<file path="config.mk">
export PLATFORM = asap7
export DESIGN_NAME = timer_sched
export DESIGN_NICKNAME = d
export VERILOG_FILES = /design/src/rtl/cmb_ctrl_pkg.sv /design/src/rtl/rr_arbiter.sv /design/src/rtl/timer_sched.sv
export SDC_FILE = /design/constraint.sdc
export NUM_CORES = 1
export LEC_CHECK = 0
export BUFFER_PORTS_ARGS = -buffer_cell BUFx2_ASAP7_75t_R
export CAP_MARGIN = 20
export CORE_MARGIN = 0.75
export CORE_UTILIZATION = 40
export CORNER = TC
export DETAILED_ROUTE_END_ITERATION = 8
export HOLD_SLACK_MARGIN = 3.0
export PLACE_DENSITY = 0.64
export SETUP_SLACK_MARGIN = 50.0
export SLEW_MARGIN = 20
export SYNTH_ARGS = -nofsm -noshare
export SYNTH_HDL_FRONTEND = slang
export SYNTH_SLANG_ARGS = --single-unit
export TNS_END_PERCENT = 1
</file>
<file path="constraint.sdc">
# times in ps, capacitances in fF
create_clock -name fpga_clk -period 360 [get_ports fpga_clk]
set_input_delay 108 -clock fpga_clk [delete_from_list [all_inputs] [get_ports fpga_clk]]
set_output_delay 108 -clock fpga_clk [all_outputs]
set_load 1 [all_outputs]
</file>
<file path="src/rtl/cmb_ctrl_pkg.sv">
// cmb_ctrl_pkg: shared CMB timebase constants, channel state encoding and divider helper
package cmb_ctrl_pkg;
  localparam int CLK_HZ_DEF = 100_000_000;
  localparam int TICK_HZ_DEF = 1000;
  typedef enum logic {IDLE = 1'b0, RUN = 1'b1} ch_state_e;
  function automatic int calc_div(input int clk_hz, input int tick_hz);
    return clk_hz / tick_hz;
  endfunction
endpackage

</file>
<file path="src/rtl/rr_arbiter.sv">
// rr_arbiter: combinational round-robin pick of the first eligible index at or after ptr
module rr_arbiter #(
  parameter int N = 4,
  parameter int PW = $clog2(N)
) (
  input  logic [N-1:0]  elig_i,
  input  logic [PW-1:0] ptr_i,
  output logic [N-1:0]  grant_o,
  output logic [PW-1:0] ptr_o
);
  // scan from farthest to nearest so the nearest eligible index wins
  always_comb begin
    grant_o = '0;
    ptr_o = ptr_i;
    for (int k = N - 1; k >= 0; k--)
      if (elig_i[PW'((int'(ptr_i) + k) % N)]) begin
        grant_o = '0;
        grant_o[PW'((int'(ptr_i) + k) % N)] = 1'b1;
        ptr_o = PW'((int'(ptr_i) + k + 1) % N);
      end
  end
endmodule

</file>
<file path="src/rtl/timer_sched.sv">
// timer_sched: shared prescaled tick plus N_CH one-shot countdown timers loaded via round-robin; SQUARE_OUT_EN adds clk_1Hz
module timer_sched
  import cmb_ctrl_pkg::*;
#(
  parameter int CLK_HZ = CLK_HZ_DEF,
  parameter int TICK_HZ = TICK_HZ_DEF,
  parameter int N_CH = 4,
  parameter int CNT_W = 16
) (
  input  logic                  fpga_clk,
  input  logic                  rst,
  input  logic                  en,
  input  logic [N_CH-1:0]       req,
  input  logic [N_CH*CNT_W-1:0] load_val,
  output logic [N_CH-1:0]       gnt,
  output logic [N_CH-1:0]       busy,
  output logic [N_CH-1:0]       done,
`ifdef SQUARE_OUT_EN
  output logic                  clk_1Hz,
`endif
  output logic                  tick
);
  localparam int DIV = calc_div(CLK_HZ, TICK_HZ);
  localparam int PCW = $clog2(DIV);
  localparam int PW = $clog2(N_CH);
  logic [PCW-1:0] pcnt_q;
  logic tick_q;
  logic [N_CH-1:0] gnt_q, grant;
  logic [PW-1:0] ptr_q, ptr_d;
  // prescaler: frozen by en; a pending tick is held while frozen and released when en returns
  always_ff @(posedge fpga_clk)
    if (rst) begin
      pcnt_q <= '0;
      tick_q <= 1'b0;
    end else if (en) begin
      pcnt_q <= (pcnt_q == PCW'(DIV - 1)) ? '0 : pcnt_q + 1'b1;
      tick_q <= pcnt_q == PCW'(DIV - 1);
    end
  assign tick = tick_q & en;
  rr_arbiter #(.N(N_CH), .PW(PW)) u_arb (
    .elig_i (req & ~busy),
    .ptr_i  (ptr_q),
    .grant_o(grant),
    .ptr_o  (ptr_d)
  );
  // registered grant pulse; pointer only moves past a granted channel
  always_ff @(posedge fpga_clk)
    if (rst) begin
      gnt_q <= '0;
      ptr_q <= '0;
    end else begin
      gnt_q <= grant;
      if (|grant) ptr_q <= ptr_d;
    end
  assign gnt = gnt_q;
  for (genvar i = 0; i < N_CH; i++) begin : g_ch
    ch_state_e st_q, st_d;
    logic [CNT_W-1:0] cnt_q, cnt_d, ld;
    logic done_q, done_d;
    assign ld = load_val[i*CNT_W +: CNT_W];
    // countdown on tick; a grant on this edge loads fresh and ignores the coincident tick
    always_comb begin
      st_d = st_q;
      cnt_d = cnt_q;
      done_d = 1'b0;
      if (st_q == RUN && tick) begin
        cnt_d = cnt_q - 1'b1;
        if (cnt_q == CNT_W'(1)) begin
          st_d = IDLE;
          done_d = 1'b1;
        end
      end
      if (grant[i]) begin
        st_d = (ld != '0) ? RUN : st_d;
        cnt_d = (ld != '0) ? ld : cnt_d;
        done_d = ld == '0;
      end
    end
    // channel state register
    always_ff @(posedge fpga_clk)
      if (rst) begin
        st_q <= IDLE;
        cnt_q <= '0;
        done_q <= 1'b0;
      end else begin
        st_q <= st_d;
        cnt_q <= cnt_d;
        done_q <= done_d;
      end
    assign busy[i] = st_q == RUN;
    assign done[i] = done_q;
  end
`ifdef SQUARE_OUT_EN
  localparam int HALF = TICK_HZ / 2;
  localparam int HW = $clog2(HALF + 1);
  logic [HW-1:0] hcnt_q;
  logic sq_q;
  // half-second tick counter toggling the 1 Hz square wave
  always_ff @(posedge fpga_clk)
    if (rst) begin
      hcnt_q <= '0;
      sq_q <= 1'b0;
    end else if (tick) begin
      hcnt_q <= (hcnt_q == HW'(HALF - 1)) ? '0 : hcnt_q + 1'b1;
      if (hcnt_q == HW'(HALF - 1)) sq_q <= ~sq_q;
    end
  assign clk_1Hz = sq_q;
`endif
endmodule

</file>
==> flow_summary.json, run 1 <==
{
  "status": "complete, no violations",
  "multi_input_area_um2": 42.1,
  "die-area_um2": 228,
  "peakVddDrop_mv": 2.60,
  "async_flop_share": 0,
  "yosysMostFrequentCell": "DFFHQNx1",
  "cts_buffers": 9,
  "hpwl_um": 955,
  "p_leak_nw": 76.5,
  "ys_seq_area_frac": 0.371,
  "synth_seq_cells": 94,
  "gp_congestion": 0.537,
  "core-area_um2": 183,
  "hp-class": "in -> reg",
  "antenna_cells": 0,
  "fmax_mhz": 3270,
  "required_ps": 252,
  "ioPinCount": 84,
  "nNetsFinal": 673,
  "detail_route.vias_per_cell": 7.10,
  "synth.top_cells.by_area": "DFFHQNx1 (37%), AND2x2 (6.0%), XNOR2x2 (5.0%)",
  "die_w_um": 15.1,
  "period_minus_slack_ps": 306,
  "critical_path_class": "reg -> out",
  "slew_viol_final": 0,
  "fin_worst_skew_ps": 5.63,
  "drt_iter0_markers": 122,
  "syn_avg_cell_area_um2": 0.132,
  "fp.dieH_um": 15.1,
  "tightest_slew_ps": 109,
  "wl_m4_um": 75,
  "syn_to_final_growth_pct": 10.0,
  "yosys_warnings": 1,
  "grt_max_degree": 47,
  "drc": 0,
  "max-clock-path-buffers": 2,
  "drt_pass1_iterations": 3,
  "min_path_cells": 3,
  "wl_m2_um": 543,
  "top_layer": "M5",
  "wl_um": 1320,
  "ant_nets": 0,
  "routed-wl-m3_um": 654,
  "final-hold-violation-count": 0,
  "final_util": 0.444,
  "vias": 4998,
  "crit_fanout": 8,
  "rsz0062_at_grt": "yes",
  "gr-total-overflow": 0,
  "grt_use_total": 0.0724,
  "netlist-cell-type-count": 36,
  "initial_core_util": 0.403,
  "netlist_instances": 558,
  "cts_sinks": 94,
  "synth_common_cells": "DFFHQNx1 (94), AND2x2 (51), AND3x1 (39)",
  "grt_pass1_vias": 4827,
  "cap_violations": 0,
  "cts_root_buffer": "BUFx4",
  "htreeDepth": 3,
  "reg2reg_depth": 7,
  "seq_area_um2": 27.4,
  "start_kind": "register",
  "avgRoutedWirePerCell_um": 1.87,
  "cp.arrival_ps": 198,
  "io_buffers": 49,
  "synth_top_flop_cell": "DFFHQNx1",
  "power_density_nw_per_um2": 7930,
  "clk_pin_slew_worst_paths_ps": 28,
  "cp-end-kind": "primary output",
  "yosys.area.top_type": "DFFHQNx1",
  "clock_latency_ps": 67,
  "nFillCells": 924,
  "slew_headroom": 0.659,
  "synth_top_area_share": 0.371,
  "setup_viol": 0,
  "layout_worst_path_cycle_share": 0.851,
  "grt_pass1_wl_um": 2160,
  "tns_ps": 0,
  "syn_area_um2": 73.8,
  "tritoncts": "done",
  "drive_gt1_frac": 0.374,
  "row_count": 50
}
-- critical path, stage by stage (launching register included) --
cell,delay (ps)
DFFHQNx2,82
INVx2,25
BUFx2,24
-- cell usage in the layout (no fill, tap or decap), types with 18 or more instances in the layout --
master    Yosys  final
AND2x2       51     51
AND3x1       39     39
AND4x1       27     27
AND5x1       22     22
AO21x1       24     24
AOI21x1      31     31
BUFx2        34     50
BUFx3         3     18
DFFHQNx1     94     93
INVx1        30     27
NAND2x1      28     28
NOR2x1       24     24
OA21x2       31     31
XNOR2x2      23     23
-- routing by layer --
| metal | GRT usage | vias to the layer above |
|---|---|---|
| M5 | 0.0211 | 0 |
| M3 | 0.147 | 188 |
| M1 | - | 2050 |
| M7 | 0 | - |
| M2 | 0.158 | 2707 |
| M4 | 0.0250 | 53 |
| M6 | 0 | 0 |
-- per-stage QoR --
step           hold slack, ps  power (W)  setup slack (ps)  instances  area, µm²
6_report                 61.3   0.000644              53.8        704       81.2
2_1_floorplan            63.1   0.000454              38.0        559       74.1
3_5_place_dp             67.2   0.000475              16.4        686       79.1
3_3_place_gp             64.8   0.000474              18.3        686       79.1
4_1_cts                  59.8   0.000646              44.1        700       80.9
5_1_grt                  58.4   0.000663              43.5        704       81.2
-- power by group --
part           switching, W  leakage (nW)  total [W]  internal [W]
clock             0.0000977          2.06   0.000180     0.0000827
sequential        0.0000149          20.8   0.000342      0.000327
combinational     0.0000632          53.6   0.000122     0.0000584
total              0.000176          76.5   0.000644      0.000468
-- what timing repair did --
action	CTS	global route
gates cloned	0	0
setup endpoints to repair	2	3
pin swaps	0	0
hold buffers	0	0
gates resized for setup	3	0
setup buffers	1	4
-- state kept, by name, summed over array words and instances (netlist names) --
signal       count
g_ch.cnt_q      64
pcnt_q          17
g_ch.done_q      4
tick_q           1
gnt              2
g_ch.st_q        4
ptr_q            2
-- layout make-up --
class | count | share of cell area
multi-input combinational | 393 | 0.519
sequential | 94 | 0.338
timing repair buffer | 69 | 0.0670
tap | 100 | 0.0359
inverter | 33 | 0.0199
clock buffer | 13 | 0.0197
tie | 2 | 0.00108
-- path summary, 6_finish.rpt --
kind / startpoint / end / slack, ps
setup / recovery: g_ch[0].st_q$_SDFF_PP0_ / busy[0] / 54
hold / removal: load_val[9] / g_ch[0].cnt_q[9]$_SDFFE_PP0P_ / 61
setup reg to reg: g_ch[1].st_q$_SDFF_PP0_ / g_ch[0].cnt_q[11]$_SDFF_PP0_ / 61
hold reg to reg: g_ch[3].cnt_q[3]$_SDFF_PP0_ / g_ch[3].cnt_q[3]$_SDFF_PP0_ / 67
-- logic make-up (layout without fill, tap and decap cells) --
| family | count (synthesis) | after routing | share of synthesized area |
|---|---|---|---|
| xor gates and xnor gates | 35 | 35 | 0.0762 |
| AOI/OAI and AO/OA | 114 | 114 | 0.171 |
| buffers and inverters | 70 | 115 | 0.0575 |
| and+or+nand+nor | 244 | 244 | 0.323 |
| other | 1 | 2 | 0.000593 |
| DFF | 94 | 94 | 0.371 |
Power figures use the tool's default switching activity.
==> inputs of run 2 (changes only) <==
- clock period: 360 -> 283 ps (I/O delays scaled with it)
==> run 2 against run 1 <==
Compared with the run above: the flow now finishes with violations (negative setup slack); clock skew decreased by 0.43 ps; critical endpoint is now tick; utilization grew 5.3 points; largest power group unchanged; power grew 44%; combinational power is 60% higher; worst hold slack worse by 23 ps; sequential power increased by 26%.
==> flow_summary.json, run 2 (synthesis results as in run 1) <==
{
  "required_ps": 198,
  "grt_use_total": 0.0779,
  "multi_input_area_um2": 43.7,
  "reg2reg_from": "pcnt_q[2]$_SDFFE_PP0P_",
  "clock_latency_ps": 69,
  "cp-end-kind": "primary output",
  "ioPinCount": 84,
  "cts_buffers": 9,
  "power_density_nw_per_um2": 10200,
  "final-hold-violation-count": 0,
  "core-area_um2": 183,
  "fp.dieH_um": 15.1,
  "max-clock-path-buffers": 2,
  "io_buffers": 49,
  "vias": 5373,
  "grt_pass1_vias": 5296,
  "seq_area_um2": 27.4,
  "gp_congestion": 0.527,
  "grt_pass1_wl_um": 2340,
  "final_common_cell": "DFFHQNx1",
  "ant_nets": 0,
  "layout_worst_path_cycle_share": 1.03,
  "rsz0062_at_grt": "yes",
  "largest-register": "g_ch.cnt_q",
  "setup_slack_ps": -9.05,
  "critical_path_class": "reg -> out",
  "detail_route.vias_per_cell": 6.95,
  "critPathCapture": "tick",
  "cp-startpoint": "tick_q$_SDFFE_PP0P_",
  "avgRoutedWirePerCell_um": 1.83,
  "nNetsFinal": 739,
  "r2r_end": "pcnt_q[14]$_SDFFE_PP0P_",
  "clk_pin_slew_worst_paths_ps": 32,
  "htreeDepth": 3,
  "antenna_cells": 0,
  "grt_max_degree": 50,
  "start_kind": "register",
  "drt_iter0_markers": 78,
  "period_minus_slack_ps": 292,
  "cp.arrival_ps": 207,
  "nFillCells": 932,
  "crit_fanout": 4,
  "wl_um": 1420,
  "place_inst": 755,
  "p_leak_nw": 92.7,
  "tightest_slew_ps": 95.7,
  "hpwl_um": 1030,
  "finalPower_w": 0.000926,
  "die-area_um2": 228,
  "initial_core_util": 0.403,
  "largestRegisters": "g_ch.cnt_q (64), pcnt_q (17)",
  "setup_viol": 6,
  "fmax_mhz": 3420,
  "r2r_slack_ps": -8,
  "syn_to_final_growth_pct": 23.0,
  "drc": 0,
  "row_count": 50,
  "fin_worst_skew_ps": 5.19,
  "cts_sinks": 94,
  "tns_ps": -27.2,
  "drive_gt1_frac": 0.465,
  "slew_viol_final": 0,
  "tritoncts": "done",
  "postCtsHoldBufs": 0,
  "slew_headroom": 0.701,
  "drt_pass1_iterations": 4,
  "gr-total-overflow": 0,
  "peakVddDrop_mv": 3.75,
  "fin_cells": 773,
  "violations": "negative setup slack",
  "status": "complete, but fails checks",
  "cap_violations": 0,
  "mostFrequentLayoutCells": "DFFHQNx1 (92), BUFx3 (81), AND2x2 (43)",
  "cts_root_buffer": "BUFx4",
  "largest_reg_flops": 64,
  "reg2reg_depth": 6,
  "hp-class": "in -> reg",
  "die_w_um": 15.1
}
==> run 2: cell type report <==
cell class,count,share of cell area
clock buffer,11,0.0197
clock inverter,5,0.0116
inverter,33,0.0185
multi-input combinational,393,0.481
sequential,94,0.302
tap,100,0.0321
tie,2,0.000963
timing repair buffer,135,0.134
==> run 2: worst min path at each step <==
stage                     slack (ps)  depth (start not counted)                           end                        start
final                             39                          2  g_ch[0].cnt_q[12]$_SDFF_PP0_                          rst
after global routing              35                          2  g_ch[0].cnt_q[12]$_SDFF_PP0_                          rst
after CTS                         37                          2  g_ch[0].cnt_q[12]$_SDFF_PP0_                          rst
after detailed placement          67                          2   g_ch[3].cnt_q[3]$_SDFF_PP0_  g_ch[3].cnt_q[3]$_SDFF_PP0_
after global placement            65                          2   g_ch[3].cnt_q[3]$_SDFF_PP0_  g_ch[3].cnt_q[3]$_SDFF_PP0_
after floorplan                   63                          2   g_ch[3].cnt_q[3]$_SDFF_PP0_  g_ch[3].cnt_q[3]$_SDFF_PP0_
==> run 2: what timing repair did <==
item | CTS | global route
pin swaps | 57 | 48
gates resized for setup | 55 | 5
setup endpoints to repair | 86 | 89
setup buffers | 2 | 0
==> run 2: per-stage QoR <==
| stage | hold WS, ps | setup WS, ps | utilization | instance area, µm² |
|---|---|---|---|---|
| 2_1_floorplan | 63.1 | -15.9 | - | 74.1 |
| 3_3_place_gp | 64.7 | -44.8 | 0.466 | 85.2 |
| 3_5_place_dp | 67.2 | -48.5 | 0.466 | 85.2 |
| 4_1_cts | 36.7 | -11.3 | 0.495 | 90.6 |
| 5_1_grt | 34.6 | -17.5 | 0.496 | 90.8 |
| 6_report | 38.8 | -9.05 | 0.496 | 90.8 |
==> run 2: critical path, cell delays in order (launching register included) <==
cell      delay (ps)
DFFHQNx1          63
INVx2             20
BUFx6f            20
AND2x4            19
BUFx6f            15
==> run 2: power by group <==
group          internal, W  switching (W)
registers         0.000415      0.0000151
clock network     0.000142       0.000158
logic             0.000101      0.0000945
total             0.000658       0.000268
==> run 2: routing by layer <==
layer | wire [µm] | global-route usage | up-vias
M2 | 563 | 0.169 | 2954
M6 | 0 | 0 | 0
M7 | 0 | 0 | -
M5 | 39 | 0.0195 | 0
M3 | 736 | 0.165 | 187
M1 | - | - | 2185
M4 | 77 | 0.0236 | 47
==> inputs of run 3 (changes only) <==
- CAP_MARGIN: 20 -> not set
- CORE_ASPECT_RATIO: not set -> 0.75
- CORE_UTILIZATION: 40 -> 55
- PLACE_DENSITY: 0.64 -> 0.82
==> run 3 against run 2 <==
Compared with the run above: the flow now finishes without violations; sequential cell count unchanged; combinational power up 4%; critical endpoint is now g_ch[0].cnt_q[3]$_SDFFE_PP0P_; highest routed layer unchanged; clock power down 10%; via count up 3.1%; die area down 25%.
==> flow_summary.json, run 3 (synthesis results as in run 1) <==
{
  "syn_to_final_growth_pct": 26.3,
  "busiest_layer": "M2",
  "design_area_um2": 93.2,
  "power_density_nw_per_um2": 9700,
  "vias": 5541,
  "use_m4": 0.0304,
  "wl_um": 1480,
  "cp.arrival_ps": 342,
  "finalPower_w": 0.000904,
  "grt_pass1_vias": 5356,
  "final_common_cell": "DFFHQNx1",
  "period_minus_slack_ps": 277,
  "fmax_mhz": 3610,
  "detail_route.vias_per_cell": 7.37,
  "postCtsHoldBufs": 0,
  "seq_area_um2": 27.4,
  "nFillCells": 571,
  "htreeDepth": 3,
  "cts_buffers": 9,
  "required_ps": 348,
  "fin_worst_skew_ps": 5.95,
  "largestRegisters": "g_ch.cnt_q (64), pcnt_q (17)",
  "hpwl_um": 1020,
  "min_path_cells": 3,
  "cap_violations": 0,
  "setup_viol": 0,
  "drt_pass1_iterations": 5,
  "drc": 0,
  "tns_ps": 0,
  "largest_reg_flops": 64,
  "m2_usage": 0.232,
  "rsz0062_at_grt": "yes",
  "cp-end-kind": "register",
  "core-area_um2": 130,
  "slew_viol_final": 0,
  "mostFrequentLayoutCells": "DFFHQNx1 (92), BUFx3 (76), AND2x2 (41)",
  "dpl_cell_area_um2": 83.3,
  "cts_sinks": 94,
  "cts_root_buffer": "BUFx4",
  "grt_max_degree": 49,
  "tightest_slew_ps": 107,
  "tritoncts": "done",
  "start_kind": "register",
  "hp-class": "in -> reg",
  "peakVddDrop_mv": 4.15,
  "initial_core_util": 0.569,
  "gp_congestion": 0.560,
  "reg2reg_depth": 8,
  "status": "complete, no violations",
  "m3_usage": 0.209,
  "grt_pass1_wl_um": 2340,
  "row_count": 36,
  "antenna_cells": 0,
  "gr-total-overflow": 0,
  "critical_path_class": "reg -> reg",
  "hold_ws_ps": 36.3,
  "largest-register": "g_ch.cnt_q",
  "clk_pin_slew_worst_paths_ps": 31,
  "ant_nets": 0,
  "layout_worst_path_cycle_share": 0.978,
  "drive_gt1_frac": 0.488,
  "fin_cells": 752,
  "nNetsFinal": 746,
  "clock_latency_ps": 68,
  "ioPinCount": 84,
  "die_w_um": 14.9,
  "fp.dieH_um": 11.5,
  "grt_use_total": 0.103,
  "max-clock-path-buffers": 2,
  "multi_input_area_um2": 45.8,
  "avgRoutedWirePerCell_um": 1.97,
  "place_inst": 712,
  "slew_headroom": 0.666,
  "crit_fanout": 10,
  "drt_iter0_markers": 97,
  "p_leak_nw": 98.2,
  "io_buffers": 49,
  "final-hold-violation-count": 0,
  "die-area_um2": 172
}
[run 3: cell types whose count changed in the layout (fill, tap and decap cells not counted), moves of 3 or more]
cell | before | now
AND5x1 | 19 | 10
AND5x2 | 5 | 14
BUFx6f | 16 | 24
AND3x1 | 37 | 32
BUFx3 | 81 | 76
AND3x4 | 2 | 5
[run 3: area by class of cell]
type,count,share of cell area
Timing Repair Buffer,142,0.146
Sequential cell,94,0.294
Tie cell,2,0.000938
Tap cell,72,0.0225
Multi-Input combinational cell,393,0.491
Clock buffer,11,0.0167
Clock inverter,5,0.0103
Inverter,33,0.0177
[run 3: routing by layer]
layer	up-vias	routed length (µm)
M1	2198	-
M2	2976	547
M3	325	735
M4	42	155
M5	0	39
M6	0	0
M7	-	0
[run 3: worst paths after layout]
check	to	slack [ps]	from
hold reg to reg	pcnt_q[9]$_SDFFE_PP0P_	67	pcnt_q[9]$_SDFFE_PP0P_
setup / recovery	g_ch[0].cnt_q[3]$_SDFFE_PP0P_	6	g_ch[3].st_q$_SDFF_PP0_
hold / removal	g_ch[0].cnt_q[9]$_SDFFE_PP0P_	36	load_val[9]
setup reg to reg	g_ch[0].cnt_q[3]$_SDFFE_PP0P_	6	g_ch[3].st_q$_SDFF_PP0_
[run 3: critical path: stages, from the launching register on]
cell,delay (ps)
DFFHQNx2,69
BUFx6f,21
BUFx3,17
AOI22x1,14
OAI21x1,24
AOI221x1,34
BUFx6f,31
OR3x1,27
OA211x2,35
[run 3: power breakdown]
part / total, W / internal, W / switching (W)
logic: 0.000203 / 0.000106 / 0.0000972
registers: 0.000431 / 0.000415 / 0.0000155
clock network: 0.000270 / 0.000120 / 0.000150
[run 3: per-stage QoR]
step,utilization,setup WS (ps)
4_1_cts,0.690,8.63
3_5_place_dp,0.643,-35.4
2_1_floorplan,-,-15.9
5_1_grt,0.719,-2.09
3_3_place_gp,0.643,-34.7
6_report,0.719,6.18
[run 3: timing repair]
item | in CTS | in global routing
endpoints found under the setup margin | 84 | 91
gates resized for setup | 29 | 53
setup buffers | 23 | 0
pin swaps | 6 | 86
cloned | 1 | 0
